$ cat config.mk
export PLATFORM = ihp-sg13g2
export DESIGN_NAME = elevator_call_scheduler
export DESIGN_NICKNAME = d
export VERILOG_FILES = /design/src/rtl/elevator_pkg.sv /design/src/rtl/floor_seek.sv /design/src/rtl/elevator_call_scheduler.sv
export SDC_FILE = /design/constraint.sdc
export NUM_CORES = 1
export LEC_CHECK = 0
export ABC_AREA = 0
export BUFFER_PORTS_ARGS = -buffer_cell sg13g2_buf_2
export CAP_MARGIN = 25
export CORE_MARGIN = 25
export CORE_UTILIZATION = 45
export CTS_BUF_LIST = sg13g2_buf_16
export DETAILED_ROUTE_END_ITERATION = 16
export PLACE_DENSITY = 0.71
export SLEW_MARGIN = 5
export SYNTH_ARGS = -nofsm -noshare
export SYNTH_HDL_FRONTEND = slang
export SYNTH_SLANG_ARGS = --single-unit
$ cat constraint.sdc
create_clock -name clk -period 2.88 [get_ports clk]
set_input_delay 0.144 -clock clk [delete_from_list [all_inputs] [get_ports clk]]
set_output_delay 0.144 -clock clk [all_outputs]
set_load 0.02 [all_outputs]
$ cat src/rtl/elevator_pkg.sv
// Shared encodings for the elevator call scheduler: FSM states and hall-call
// direction values.
package elevator_pkg;

  typedef enum logic [1:0] {
    S_IDLE  = 2'd0,
    S_UP    = 2'd1,
    S_DOWN  = 2'd2,
    S_SERVE = 2'd3
  } sched_state_t;

  localparam logic HALL_UP = 1'b1;
  localparam logic HALL_DN = 1'b0;

endpackage

$ cat src/rtl/floor_seek.sv
// Combinational floor search: lowest set bit above, or highest set bit below,
// a given floor. With bounded=0 the whole vector is searched.
module floor_seek #(
  parameter int unsigned N_FLOORS = 8,
  parameter int unsigned FLOOR_W  = 3
) (
  input  logic [N_FLOORS-1:0] vec,
  input  logic [FLOOR_W-1:0]  floor,
  input  logic                seek_up,
  input  logic                bounded,
  output logic                found,
  output logic [FLOOR_W-1:0]  idx
);

  always_comb begin
    found = 1'b0;
    idx   = '0;
    for (int unsigned i = 0; i < N_FLOORS; i++) begin
      if (seek_up) begin
        // First hit on an ascending scan is the lowest floor.
        if (vec[i] && !found && (!bounded || i > 32'(floor))) begin
          found = 1'b1;
          idx   = FLOOR_W'(i);
        end
      end else begin
        if (vec[i] && (!bounded || i < 32'(floor))) begin
          found = 1'b1;
          idx   = FLOOR_W'(i);
        end
      end
    end
  end

endmodule

$ cat src/rtl/elevator_call_scheduler.sv
// Hall/cab call registry with SCAN target selection for N_FLOORS floors.
// Feeds a registered target floor and sweep direction to the motor/door FSM.
module elevator_call_scheduler
  import elevator_pkg::*;
#(
  parameter int unsigned N_FLOORS = 8,
  parameter int unsigned FLOOR_W  = 3
) (
  input  logic                clk,
  input  logic                reset,
  input  logic                call_valid,
  input  logic [FLOOR_W-1:0]  call_floor,
  input  logic                call_up,
  input  logic                call_cab,
  input  logic [FLOOR_W-1:0]  actual_floor,
  input  logic                car_stopped,
  input  logic                served,
  output logic [FLOOR_W-1:0]  target_floor,
  output logic                target_valid,
  output logic                dir_up,
  output logic [1:0]          sched_state,
  output logic [N_FLOORS-1:0] pending,
  output logic                call_reject
);

  sched_state_t state, state_nxt;

  logic [N_FLOORS-1:0] up_req, dn_req, cab_req;
  logic [N_FLOORS-1:0] up_nxt, dn_nxt, cab_nxt;
  logic [N_FLOORS-1:0] set_vec, here_vec, above_mask, below_mask;
  logic [N_FLOORS-1:0] clr_up, clr_dn, clr_cab;
  logic [N_FLOORS-1:0] seek_up_vec, seek_dn_vec;
  logic                floor_ok, call_ok, reject_nxt;
  logic                set_up, set_dn, set_cab;
  logic                any_above, any_below, beyond, pend_here;
  logic [FLOOR_W-1:0]  tgt_nxt;
  logic                tv_nxt, dir_nxt;

  logic                p_up_found, s_up_found, p_dn_found, s_dn_found;
  logic [FLOOR_W-1:0]  p_up_idx, s_up_idx, p_dn_idx, s_dn_idx;
  logic                up_found, dn_found;
  logic [FLOOR_W-1:0]  up_idx, dn_idx;

  assign pending     = up_req | dn_req | cab_req;
  assign sched_state = state;
  assign floor_ok    = 32'(actual_floor) < N_FLOORS;

  always_comb begin
    above_mask = '0;
    below_mask = '0;
    set_vec    = '0;
    here_vec   = '0;
    pend_here  = 1'b0;
    for (int unsigned i = 0; i < N_FLOORS; i++) begin
      above_mask[i] = i > 32'(actual_floor);
      below_mask[i] = i < 32'(actual_floor);
      set_vec[i]    = 32'(call_floor) == i;
      here_vec[i]   = 32'(actual_floor) == i;
      if (32'(actual_floor) == i) pend_here = pending[i];
    end
    any_above = |(pending & above_mask);
    any_below = |(pending & below_mask);
    beyond    = dir_up ? any_above : any_below;

    call_ok = call_valid && (32'(call_floor) < N_FLOORS);
    if (!call_cab && call_up == HALL_UP && 32'(call_floor) == N_FLOORS - 1) call_ok = 1'b0;
    if (!call_cab && call_up == HALL_DN && call_floor == '0) call_ok = 1'b0;
    reject_nxt = call_valid && !call_ok;
    set_cab    = call_ok && call_cab;
    set_up     = call_ok && !call_cab && call_up == HALL_UP;
    set_dn     = call_ok && !call_cab && call_up == HALL_DN;

    clr_up  = '0;
    clr_dn  = '0;
    clr_cab = '0;
    if (state == S_SERVE && served && floor_ok) begin
      clr_cab = here_vec;
      if (dir_up) begin
        clr_up = here_vec;
        if (!beyond) clr_dn = here_vec;
      end else begin
        clr_dn = here_vec;
        if (!beyond) clr_up = here_vec;
      end
    end

    up_nxt  = (up_req  | (set_vec & {N_FLOORS{set_up}}))  & ~clr_up;
    dn_nxt  = (dn_req  | (set_vec & {N_FLOORS{set_dn}}))  & ~clr_dn;
    cab_nxt = (cab_req | (set_vec & {N_FLOORS{set_cab}})) & ~clr_cab;
  end

  // In IDLE the near searches look at every pending floor to find the nearest call.
  assign seek_up_vec = (state == S_IDLE) ? pending : (up_req | cab_req);
  assign seek_dn_vec = (state == S_IDLE) ? pending : (dn_req | cab_req);

  floor_seek #(.N_FLOORS(N_FLOORS), .FLOOR_W(FLOOR_W)) u_seek_up_near (
    .vec(seek_up_vec), .floor(actual_floor), .seek_up(1'b1), .bounded(1'b1),
    .found(p_up_found), .idx(p_up_idx)
  );
  floor_seek #(.N_FLOORS(N_FLOORS), .FLOOR_W(FLOOR_W)) u_seek_up_far (
    .vec(dn_req), .floor(actual_floor), .seek_up(1'b0), .bounded(1'b0),
    .found(s_up_found), .idx(s_up_idx)
  );
  floor_seek #(.N_FLOORS(N_FLOORS), .FLOOR_W(FLOOR_W)) u_seek_dn_near (
    .vec(seek_dn_vec), .floor(actual_floor), .seek_up(1'b0), .bounded(1'b1),
    .found(p_dn_found), .idx(p_dn_idx)
  );
  floor_seek #(.N_FLOORS(N_FLOORS), .FLOOR_W(FLOOR_W)) u_seek_dn_far (
    .vec(up_req), .floor(actual_floor), .seek_up(1'b1), .bounded(1'b0),
    .found(s_dn_found), .idx(s_dn_idx)
  );

  // Far searches span the whole vector; only hits beyond the car count.
  assign up_found = p_up_found || (s_up_found && s_up_idx > actual_floor);
  assign up_idx   = p_up_found ? p_up_idx : s_up_idx;
  assign dn_found = p_dn_found || (s_dn_found && s_dn_idx < actual_floor);
  assign dn_idx   = p_dn_found ? p_dn_idx : s_dn_idx;

  always_comb begin
    state_nxt = state;
    tgt_nxt   = target_floor;
    tv_nxt    = target_valid;
    dir_nxt   = dir_up;
    if (!floor_ok) begin
      state_nxt = S_IDLE;
      tv_nxt    = 1'b0;
    end else begin
      case (state)
        S_IDLE: begin
          if (pending == '0) begin
            tv_nxt = 1'b0;
          end else if (pend_here && car_stopped) begin
            state_nxt = S_SERVE;
            tgt_nxt   = actual_floor;
            tv_nxt    = 1'b1;
          end else if (p_up_found &&
                       (!p_dn_found || (p_up_idx - actual_floor) <= (actual_floor - p_dn_idx))) begin
            state_nxt = S_UP;
            dir_nxt   = 1'b1;
            tgt_nxt   = p_up_idx;
            tv_nxt    = 1'b1;
          end else if (p_dn_found) begin
            state_nxt = S_DOWN;
            dir_nxt   = 1'b0;
            tgt_nxt   = p_dn_idx;
            tv_nxt    = 1'b1;
          end else begin
            tv_nxt = 1'b0;
          end
        end
        S_UP: begin
          // Strict-above searches lose the target once the car reaches it, so hold it.
          if (target_valid && actual_floor == target_floor && pend_here) begin
            if (car_stopped) state_nxt = S_SERVE;
          end else if (up_found) begin
            tgt_nxt = up_idx;
            tv_nxt  = 1'b1;
          end else if (dn_found) begin
            state_nxt = S_DOWN;
            dir_nxt   = 1'b0;
            tgt_nxt   = dn_idx;
            tv_nxt    = 1'b1;
          end else begin
            state_nxt = S_IDLE;
            tv_nxt    = 1'b0;
          end
        end
        S_DOWN: begin
          if (target_valid && actual_floor == target_floor && pend_here) begin
            if (car_stopped) state_nxt = S_SERVE;
          end else if (dn_found) begin
            tgt_nxt = dn_idx;
            tv_nxt  = 1'b1;
          end else if (up_found) begin
            state_nxt = S_UP;
            dir_nxt   = 1'b1;
            tgt_nxt   = up_idx;
            tv_nxt    = 1'b1;
          end else begin
            state_nxt = S_IDLE;
            tv_nxt    = 1'b0;
          end
        end
        S_SERVE: begin
          if (served) begin
            if (dir_up ? up_found : !dn_found && up_found) begin
              state_nxt = S_UP;
              dir_nxt   = 1'b1;
              tgt_nxt   = up_idx;
            end else if (dn_found) begin
              state_nxt = S_DOWN;
              dir_nxt   = 1'b0;
              tgt_nxt   = dn_idx;
            end else begin
              state_nxt = S_IDLE;
              tv_nxt    = 1'b0;
            end
          end
        end
        default: state_nxt = S_IDLE;
      endcase
    end
  end

  always_ff @(posedge clk) begin
    if (reset) begin
      up_req       <= '0;
      dn_req       <= '0;
      cab_req      <= '0;
      state        <= S_IDLE;
      target_floor <= '0;
      target_valid <= 1'b0;
      dir_up       <= 1'b1;
      call_reject  <= 1'b0;
    end else begin
      up_req       <= up_nxt;
      dn_req       <= dn_nxt;
      cab_req      <= cab_nxt;
      state        <= state_nxt;
      target_floor <= tgt_nxt;
      target_valid <= tv_nxt;
      dir_up       <= dir_nxt;
      call_reject  <= reject_nxt;
    end
  end

endmodule

==> results of run 1 <==
layout make-up:
cell class | instances | area share (%)
Multi-Input combinational cell | 384 | 56.6
Sequential cell | 32 | 23.7
Timing Repair Buffer | 59 | 7.27
Clock buffer | 9 | 6.17
Tie cell | 32 | 3.51
Inverter | 33 | 2.74
through the flow:
| step | util, % | power, mW | hold WS (ns) | cell area [sq um] |
|---|---|---|---|---|
| after CTS | 51.1 | 1.91 | 0.171 | 6620 |
| after global routing | 51.1 | 2.00 | 0.171 | 6620 |
| after detailed placement | 47.9 | 1.29 | 0.277 | 6210 |
| after global placement | 47.9 | 1.28 | 0.276 | 6210 |
| after floorplan | - | 1.17 | 0.260 | 6170 |
| final | 51.1 | 1.91 | 0.168 | 6620 |
state kept, by name (all words and copies together), names as in the netlist:
| signal | cells |
|---|---|
| cab_req | 8 |
| dn_req | 8 |
| up_req | 8 |
| target_floor | 3 |
| sched_state | 2 |
| call_reject | 1 |
| dir_up | 1 |
| target_valid | 1 |
per-layer routing:
metal / GRT usage, % / vias up / wire [microns]
Metal5: 0 / - / 47
Metal4: 0.423 / 7 / 1130
Metal3: 11.2 / 209 / 6140
Metal2: 18.7 / 1680 / 7170
Metal1: - / 1852 / -
where the power goes:
part | total [mW] | internal, mW | switching [mW]
Sequential | 0.702 | 0.669 | 0.0325
Clock | 0.617 | 0.452 | 0.164
Combinational | 0.594 | 0.206 | 0.388
Total | 1.91 | 1.33 | 0.585
layout by cell type (no fill, tap or decap), types with 2 or more instances in the layout:
cell type,n
nor2_2,4
inv_1,32
nand2b_1,7
and2_1,16
tiehi,32
or2_1,17
a22oi_1,7
mux4_1,2
nand3_1,17
mux2_1,4
nand3b_1,4
a21oi_1,62
nor4_1,6
a221oi_1,22
nor2b_1,16
nand4_1,6
buf_2,29
buf_16,9
buf_1,30
nor2_1,41
and3_1,5
nor3_1,43
dfrbpq_1,32
xnor2_1,3
or3_1,2
and4_1,2
or4_1,3
nand2_1,35
o21ai_1,46
a21o_1,11
worst max path at each step:
stage / slack (ns) / depth (start not counted) / to / startpoint
after floorplan: 0.89 / 15 / target_floor[2]$_SDFFE_PP0P_ / sched_state[0]$_SDFFE_PP0P_
after global placement: 0.54 / 12 / dir_up$_SDFFE_PP1P_ / sched_state[1]$_SDFFE_PP0P_
after detailed placement: 0.48 / 12 / dir_up$_SDFFE_PP1P_ / sched_state[1]$_SDFFE_PP0P_
after CTS: 0.46 / 12 / dir_up$_SDFFE_PP1P_ / sched_state[1]$_SDFFE_PP0P_
after global routing: 0.17 / 12 / dir_up$_SDFFE_PP1P_ / sched_state[1]$_SDFFE_PP0P_
final: 0.41 / 12 / dir_up$_SDFFE_PP1P_ / sched_state[1]$_SDFFE_PP0P_
logic make-up (layout without fill, tap and decap cells):
logic type / after synthesis / after routing
DFF: 32 / 32
xor gates and xnor gates: 3 / 3
AOI/OAI and AO/OA: 148 / 148
buffers and inverters: 75 / 101
muxes: 6 / 6
and+or+nand+nor: 227 / 227
other: 1 / 32
==> impl_metrics.ini, run 1 <==
[status]
status = finished, final reports clean

[setup_path]
critPathSlowestCell = a221oi_1
critPathRequiredTime_ns = 2.92
rr_startpoint = sched_state[1]$_SDFFE_PP0P_
crit_path_max_incr_delay_ns = 0.45
path_cells = or2_1 > buf_1 > o21ai_1 > a22oi_1 > a221oi_1 > nor2_2 > a21oi_1 > nor4_1 > or4_1 > a21oi_1 > o21ai_1 > mux2_1
start_kind = register
arrival_ns = 2.51
ff2ff_setup_slack_ns = 0.41
end_kind = register
r2r_cells = 12
critPathKind = register to register
crit_buf_inv = 1
crit_fanout = 8
critPathTopFamily = compound AO/OA/AOI/OAI gates
r2r_end = dir_up$_SDFFE_PP1P_

[detailed_routing]
drtIter0Drc = 263
dr.pass1.iters = 5
vias = 3748
ant_nets = 0
wirelength_microns = 14500
wire_per_inst_microns = 26.4
drc_errors = 0
vias_per_cell = 6.83

[yosys]
ys_ff_latch = 32
synth_compound_area_share_pct = 25.5
yosysUniqueCellTypes = 35
ys_seq_area_share_pct = 26.4
avgSynthCellArea_sq_um = 12.1
synthSimpleGateAreaFrac_pct = 34.3
synthMuxAreaShare_pct = 2.50
syn_inst = 492
synth.most_common_cell = a21oi_1
yosys.area_share.xor_xnor_pct = 0.733
synth_top_cells_by_area = dfrbpq_1 (26%), a21oi_1 (9.5%), o21ai_1 (7.0%)
synth.top_cell.area_share_pct = 26.4
yosysTopAreaCell = dfrbpq_1
netlist_area_sq_mm = 0.00594
ys_warn_count = 1
synth_comb_area_leader = simple AND/OR/NAND/NOR gates
synth_common_cells = a21oi_1 (62), o21ai_1 (46), nor3_1 (43)
ys.flop_type = dfrbpq_1

[global_routing]
grt_pass1_wl_microns = 22900
grt_max_degree = 9
overflow = 0
grt_pass1_vias = 3543
track_usage_pct = 7.36
antenna_found_initial = 0

[hold_path]
min_path_type = input pin to register
holdPathStages = 2
min_to = target_valid$_SDFFE_PP0P_
hp-start = reset

[floorplanning]
die-width_microns = 165
die-area_sq_mm = 0.0272
fp.coreArea_sq_mm = 0.0130
pin_count = 29
nWellTaps = 0
initial_core_util_pct = 45.9
die_h_microns = 165
rows = 30

[sta]
layout_min_cycle_time_ns = 2.47
drv_fanout = 0
timing.final.max_slew_violations = 0
worst_pin_slew_ns = 0.525
fin_crit_sh_pct = 85.6
final_hold_viol_count = 0
fmax_ghz = 0.406
setup_violations = 0
maxSlewHeadroom_pct = 79.1
setup_tns_ns = 0
finalClockSkew_ns = 0.00839
layout_setup_ws_ns = 0.415
rsz0062_at_grt = false

[clock_tree]
postCtsSetupBuffers = 0
cts_buffer_depth = 2
cts_resized = 0
htreeDepth = 3
numCtsBuffers = 9
cts_hold_buf = 0
worstSkewPairLatency_ns = 0.17
cts.reportedPaths.clkPinSlew_ns = 0.02
cts_root_buffer = buf_16
cts_tree = built
clock_sinks = 32

[place]
gp_congestion = 0.506
dp_cells = 540
port_buffers = 28
hpwl_microns = 11700
place_ws_ns = 0.480

[layout]
fillers = 784
seqCellArea_sq_mm = 0.00157
area_delta_synth_final_pct = 11.3
layout-drive-gt1-share_pct = 8.38
final_cells = 549
nets = 564
multi_input_area_sq_mm = 0.00375
antenna_cells = 0

[power_and_ir_drop]
leakagePower_nw = 424
power.density_mw_per_mm2 = 289
ir_drop_v = 0.00261

[flow_run]
drv_cap = 0
Note: power is estimated with default switching activity, not from simulation.
==> inputs of run 2 (changes only) <==
Settings changed: REMOVE_ABC_BUFFERS set to 1.
==> run 2 against run 1 <==
  * Highest routed layer unchanged
  * Critical path type unchanged
  * Wire length rose by 2.0%
  * Clock power rose by 0.6%
  * Via count rose by 1.9%
  * Design area fell by 0.25%
  * Clock skew fell by 0.0051 ns
  * Hold slack got worse by 0.026 ns
  * Non-clock buffer count fell by 2
  * Sequential share of layout area rose by 0.059 points
  * Maximum frequency fell by 1.3%
==> impl_metrics.ini, run 2 (synthesis gave the netlist of run 1 again) <==
[global_routing]
grt_util_metal3_pct = 11.5
top_usage_layer = Metal2
gr-usage-metal2_pct = 19.6
track_usage_pct = 7.59
grt_pass1_wl_microns = 23600
grt_max_degree = 9
metal4_usage_pct = 0.135
grt_pass1_vias = 3607
overflow = 0
antenna_found_initial = 0

[place]
post_dp_cell_area_sq_mm = 0.00619
port_buffers = 28
gp_congestion = 0.498
hpwl_microns = 12000
dp_cells = 538

[setup_path]
crit_path_start = sched_state[0]$_SDFFE_PP0P_
crit_buf_inv = 1
crit_path_max_incr_delay_ns = 0.45
start_kind = register
rr_startpoint = sched_state[0]$_SDFFE_PP0P_
ff2ff_setup_slack_ns = 0.38
critPathTopFamily = compound AO/OA/AOI/OAI gates
critPathKind = register to register
path_cells = or2_1 > buf_1 > o21ai_1 > a22oi_1 > a221oi_1 > nor2_2 > a21oi_1 > nor4_1 > or4_1 > a21o_1 > a221oi_1 > nor4_1
crit_fanout = 8
end_kind = register
arrival_ns = 2.53
critPathSlowestCell = a221oi_1
critPathRequiredTime_ns = 2.92

[clock_tree]
cts_tree = built
cts_resized = 0
cts.reportedPaths.clkPinSlew_ns = 0.02
cts_root_buffer = buf_16
worstSkewPairLatency_ns = 0.16
cts_buffer_depth = 2
clock_sinks = 32
postCtsSetupBuffers = 0
cts_hold_buf = 0
htreeDepth = 3
numCtsBuffers = 9

[detailed_routing]
drtIter0Drc = 320
wire_per_inst_microns = 27.0
wl_metal4_microns = 1080
wirelength_microns = 14800
wl_metal2_microns = 7290
ant_nets = 0
dr.pass1.iters = 5
wl_metal3_microns = 6400
drc_errors = 0
vias = 3820
vias_per_cell = 6.98

[layout]
layout_commonest_cell = a21oi_1
layout-drive-gt1-share_pct = 8.23
fillers = 826
final_cell_mix = a21oi_1 (62), o21ai_1 (46), nor3_1 (43)
antenna_cells = 0
nets = 562
finalInstanceArea_sq_mm = 0.00660
seqCellArea_sq_mm = 0.00157
final_cells = 547
multi_input_area_sq_mm = 0.00375
area_delta_synth_final_pct = 11.1
top_regs = cab_req x8, dn_req x8, up_req x8

[sta]
fin_crit_sh_pct = 86.7
setup_violations = 0
final_hold_viol_count = 0
setup_tns_ns = 0
rsz0062_at_grt = false
worst_pin_slew_ns = 0.567
timing.final.max_slew_violations = 0
fmax_ghz = 0.401
finalClockSkew_ns = 0.00330
drv_fanout = 0
layout_min_cycle_time_ns = 2.50
maxSlewHeadroom_pct = 77.4
whs_ns = 0.142

[floorplanning]
die_h_microns = 165
initial_core_util_pct = 45.9
die-width_microns = 165
fp.coreArea_sq_mm = 0.0130
die-area_sq_mm = 0.0272
nWellTaps = 0
pin_count = 29
rows = 30

[status]
status = finished, final reports clean

[power_and_ir_drop]
leakagePower_nw = 418
ir_drop_v = 0.00968
power.density_mw_per_mm2 = 291

[hold_path]
hp-start = reset
min_path_type = input pin to register

[flow_run]
drv_cap = 0
## run 2: cell count changes in the layout (fill, tap and decap cells not counted), sizes merged
cell / previous run / this run
buf: 68 / 66
## run 2: metal layers
metal	part of all wire (%)	up-vias
Metal3	43	213
Metal5	0.034	-
Metal1	-	1838
Metal4	7.3	4
Metal2	49	1765
## run 2: metrics by stage
stage                     utilization [%]  worst slack [ns]  power, mW
after floorplan                         -             0.675       1.08
after global placement               47.8             0.500       1.28
after detailed placement             47.8             0.423       1.28
after CTS                            51.0             0.432       1.91
after global routing                 51.0             0.222       2.01
final                                51.0             0.383       1.92
## run 2: cell type report
type / count / share of cell area [%]
Tie cell: 32 / 3.52
Multi-Input combinational cell: 384 / 56.8
Clock buffer: 9 / 6.18
Sequential cell: 32 / 23.7
Timing Repair Buffer: 57 / 7.04
Inverter: 33 / 2.75
## run 2: where the power goes
group / internal (mW) / switching [mW]
Sequential: 0.669 / 0.0355
Clock: 0.453 / 0.168
Combinational: 0.204 / 0.389
Total: 1.33 / 0.592
## run 2: path summary, 6_finish.rpt
path,end,cells after the start
max,target_floor[2]$_SDFFE_PP0P_,12
min,target_valid$_SDFFE_PP0P_,2
max reg2reg,target_floor[2]$_SDFFE_PP0P_,12
min reg2reg,dn_req[7]$_SDFF_PP0_,2
==> inputs of run 3 (changes only) <==
Clock period 2.88 ns to 2.6 ns, I/O delays scaled along.
==> run 3 against run 2 <==
  * Global-route usage down 0.16 points
  * Setup slack worse by 0.071 ns
  * Via count down 1.9%
  * Highest routed layer is now Metal4
  * Sequential share of layout area is 0.11 points lower
  * Register-to-register slack worse by 0.07 ns
  * Clock power increased by 9.2%
  * Sequential power is 10% higher
  * Cell count increased by 0.73%
  * First-iteration DRC count fell by 4.1%
==> impl_metrics.ini, run 3 (synthesis gave the netlist of run 1 again) <==
[setup_path]
arrival_ns = 2.31
critPathKind = register to register
critPathTopFamily = compound AO/OA/AOI/OAI gates
start_kind = register
critPathRequiredTime_ns = 2.62
ff2ff_setup_slack_ns = 0.31
crit_path_max_incr_delay_ns = 0.44
critPathSlowestCell = a221oi_1
crit_fanout = 8
crit_buf_inv = 0
path_cells = or2_1 > o21ai_1 > a22oi_1 > a221oi_1 > nor3_1 > nor3_1 > nor4_1 > or4_1 > a21o_1 > a22oi_1 > a221oi_1
end_kind = register

[layout]
final_cells = 551
top_regs = cab_req x8, dn_req x8, up_req x8
finalInstanceArea_sq_mm = 0.00663
layout-drive-gt1-share_pct = 8.35
nets = 566
final_cell_mix = a21oi_1 (62), o21ai_1 (46), nor3_1 (43)
antenna_cells = 0
area_delta_synth_final_pct = 11.6
layout_commonest_cell = a21oi_1

[global_routing]
grt_pass1_wl_microns = 23200
grt_max_degree = 9
antenna_found_initial = 0
overflow = 0
track_usage_pct = 7.43
grt_pass1_vias = 3644

[flow_run]
drv_cap = 0

[sta]
whs_ns = 0.140
finalClockSkew_ns = 0.00753
worst_pin_slew_ns = 0.555
timing.final.max_slew_violations = 0
maxSlewHeadroom_pct = 77.9
setup_tns_ns = 0
setup_violations = 0
drv_fanout = 0
layout_min_cycle_time_ns = 2.29
fmax_ghz = 0.437
final_hold_viol_count = 0
rsz0062_at_grt = false
fin_crit_sh_pct = 88.0

[detailed_routing]
drc_errors = 0
vias = 3747
ant_nets = 0
vias_per_cell = 6.80
dr.pass1.iters = 4
drtIter0Drc = 307
wire_per_inst_microns = 26.4
wirelength_microns = 14500

[clock_tree]
cts.reportedPaths.clkPinSlew_ns = 0.02
cts_buffer_depth = 2
numCtsBuffers = 9
cts_hold_buf = 0
cts_root_buffer = buf_16
cts_tree = built
worstSkewPairLatency_ns = 0.16
postCtsSetupBuffers = 0
clock_sinks = 32
cts_resized = 0
htreeDepth = 3

[floorplanning]
die_h_microns = 165
die-width_microns = 165
rows = 30
fp.coreArea_sq_mm = 0.0130
pin_count = 29
initial_core_util_pct = 45.9
die-area_sq_mm = 0.0272
nWellTaps = 0

[power_and_ir_drop]
leakagePower_nw = 420
power.total_mw = 2.11
ir_drop_v = 0.00464
power.density_mw_per_mm2 = 319

[place]
dp_cells = 542
gp_congestion = 0.502
port_buffers = 28
post_dp_cell_area_sq_mm = 0.00622
hpwl_microns = 12000

[status]
status = finished, final reports clean

[hold_path]
min_path_type = input pin to register
[run 3: changes by cell type in the layout (fill, tap and decap cells not counted)]
| cell | change |
|---|---|
| buf_2 | +1 |
| buf_1 | +3 |
[run 3: final timing paths]
kind | startpoint | end | depth (start not counted)
setup reg to reg | sched_state[0]$_SDFFE_PP0P_ | sched_state[0]$_SDFFE_PP0P_ | 11
hold reg to reg | dn_req[7]$_SDFF_PP0_ | dn_req[7]$_SDFF_PP0_ | 2
setup / recovery | sched_state[0]$_SDFFE_PP0P_ | sched_state[0]$_SDFFE_PP0P_ | 11
hold / removal | reset | target_valid$_SDFFE_PP0P_ | 2
[run 3: layer usage]
layer	wire length [microns]	GRT usage [%]	share of wire, %
Metal5	0	0	0
Metal4	797	0.118	5.5
Metal3	6280	11.4	43
Metal2	7460	19.1	51
[run 3: area by class of cell]
type                            instances  area [sq um]
Sequential cell                        32          1570
Fill cell                             817          6320
Tie cell                               32           232
Clock buffer                            9           408
Multi-Input combinational cell        384          3750
Timing Repair Buffer                   61           495
Inverter                               33           181
[run 3: metrics by stage]
stage                     utilization, %  worst slack [ns]
final                               51.2             0.312
after global routing                51.2             0.139
after CTS                           51.2             0.337
after detailed placement            48.0             0.313
after global placement              48.0             0.420
after floorplan                        -             0.395
[run 3: report_power, final]
group	switching [mW]	internal [mW]	total (mW)
Clock	0.176	0.501	0.678
Sequential	0.0366	0.741	0.778
Combinational	0.427	0.230	0.657
[run 3: worst reg2reg max path, stage by stage (launching register included)]
cell and delay, ns:
dfrbpq_1 0.22, or2_1 0.21, o21ai_1 0.15, a22oi_1 0.15, a221oi_1 0.44, nor3_1 0.14, nor3_1 0.11, nor4_1 0.07
or4_1 0.28, a21o_1 0.15, a22oi_1 0.12, a221oi_1 0.11
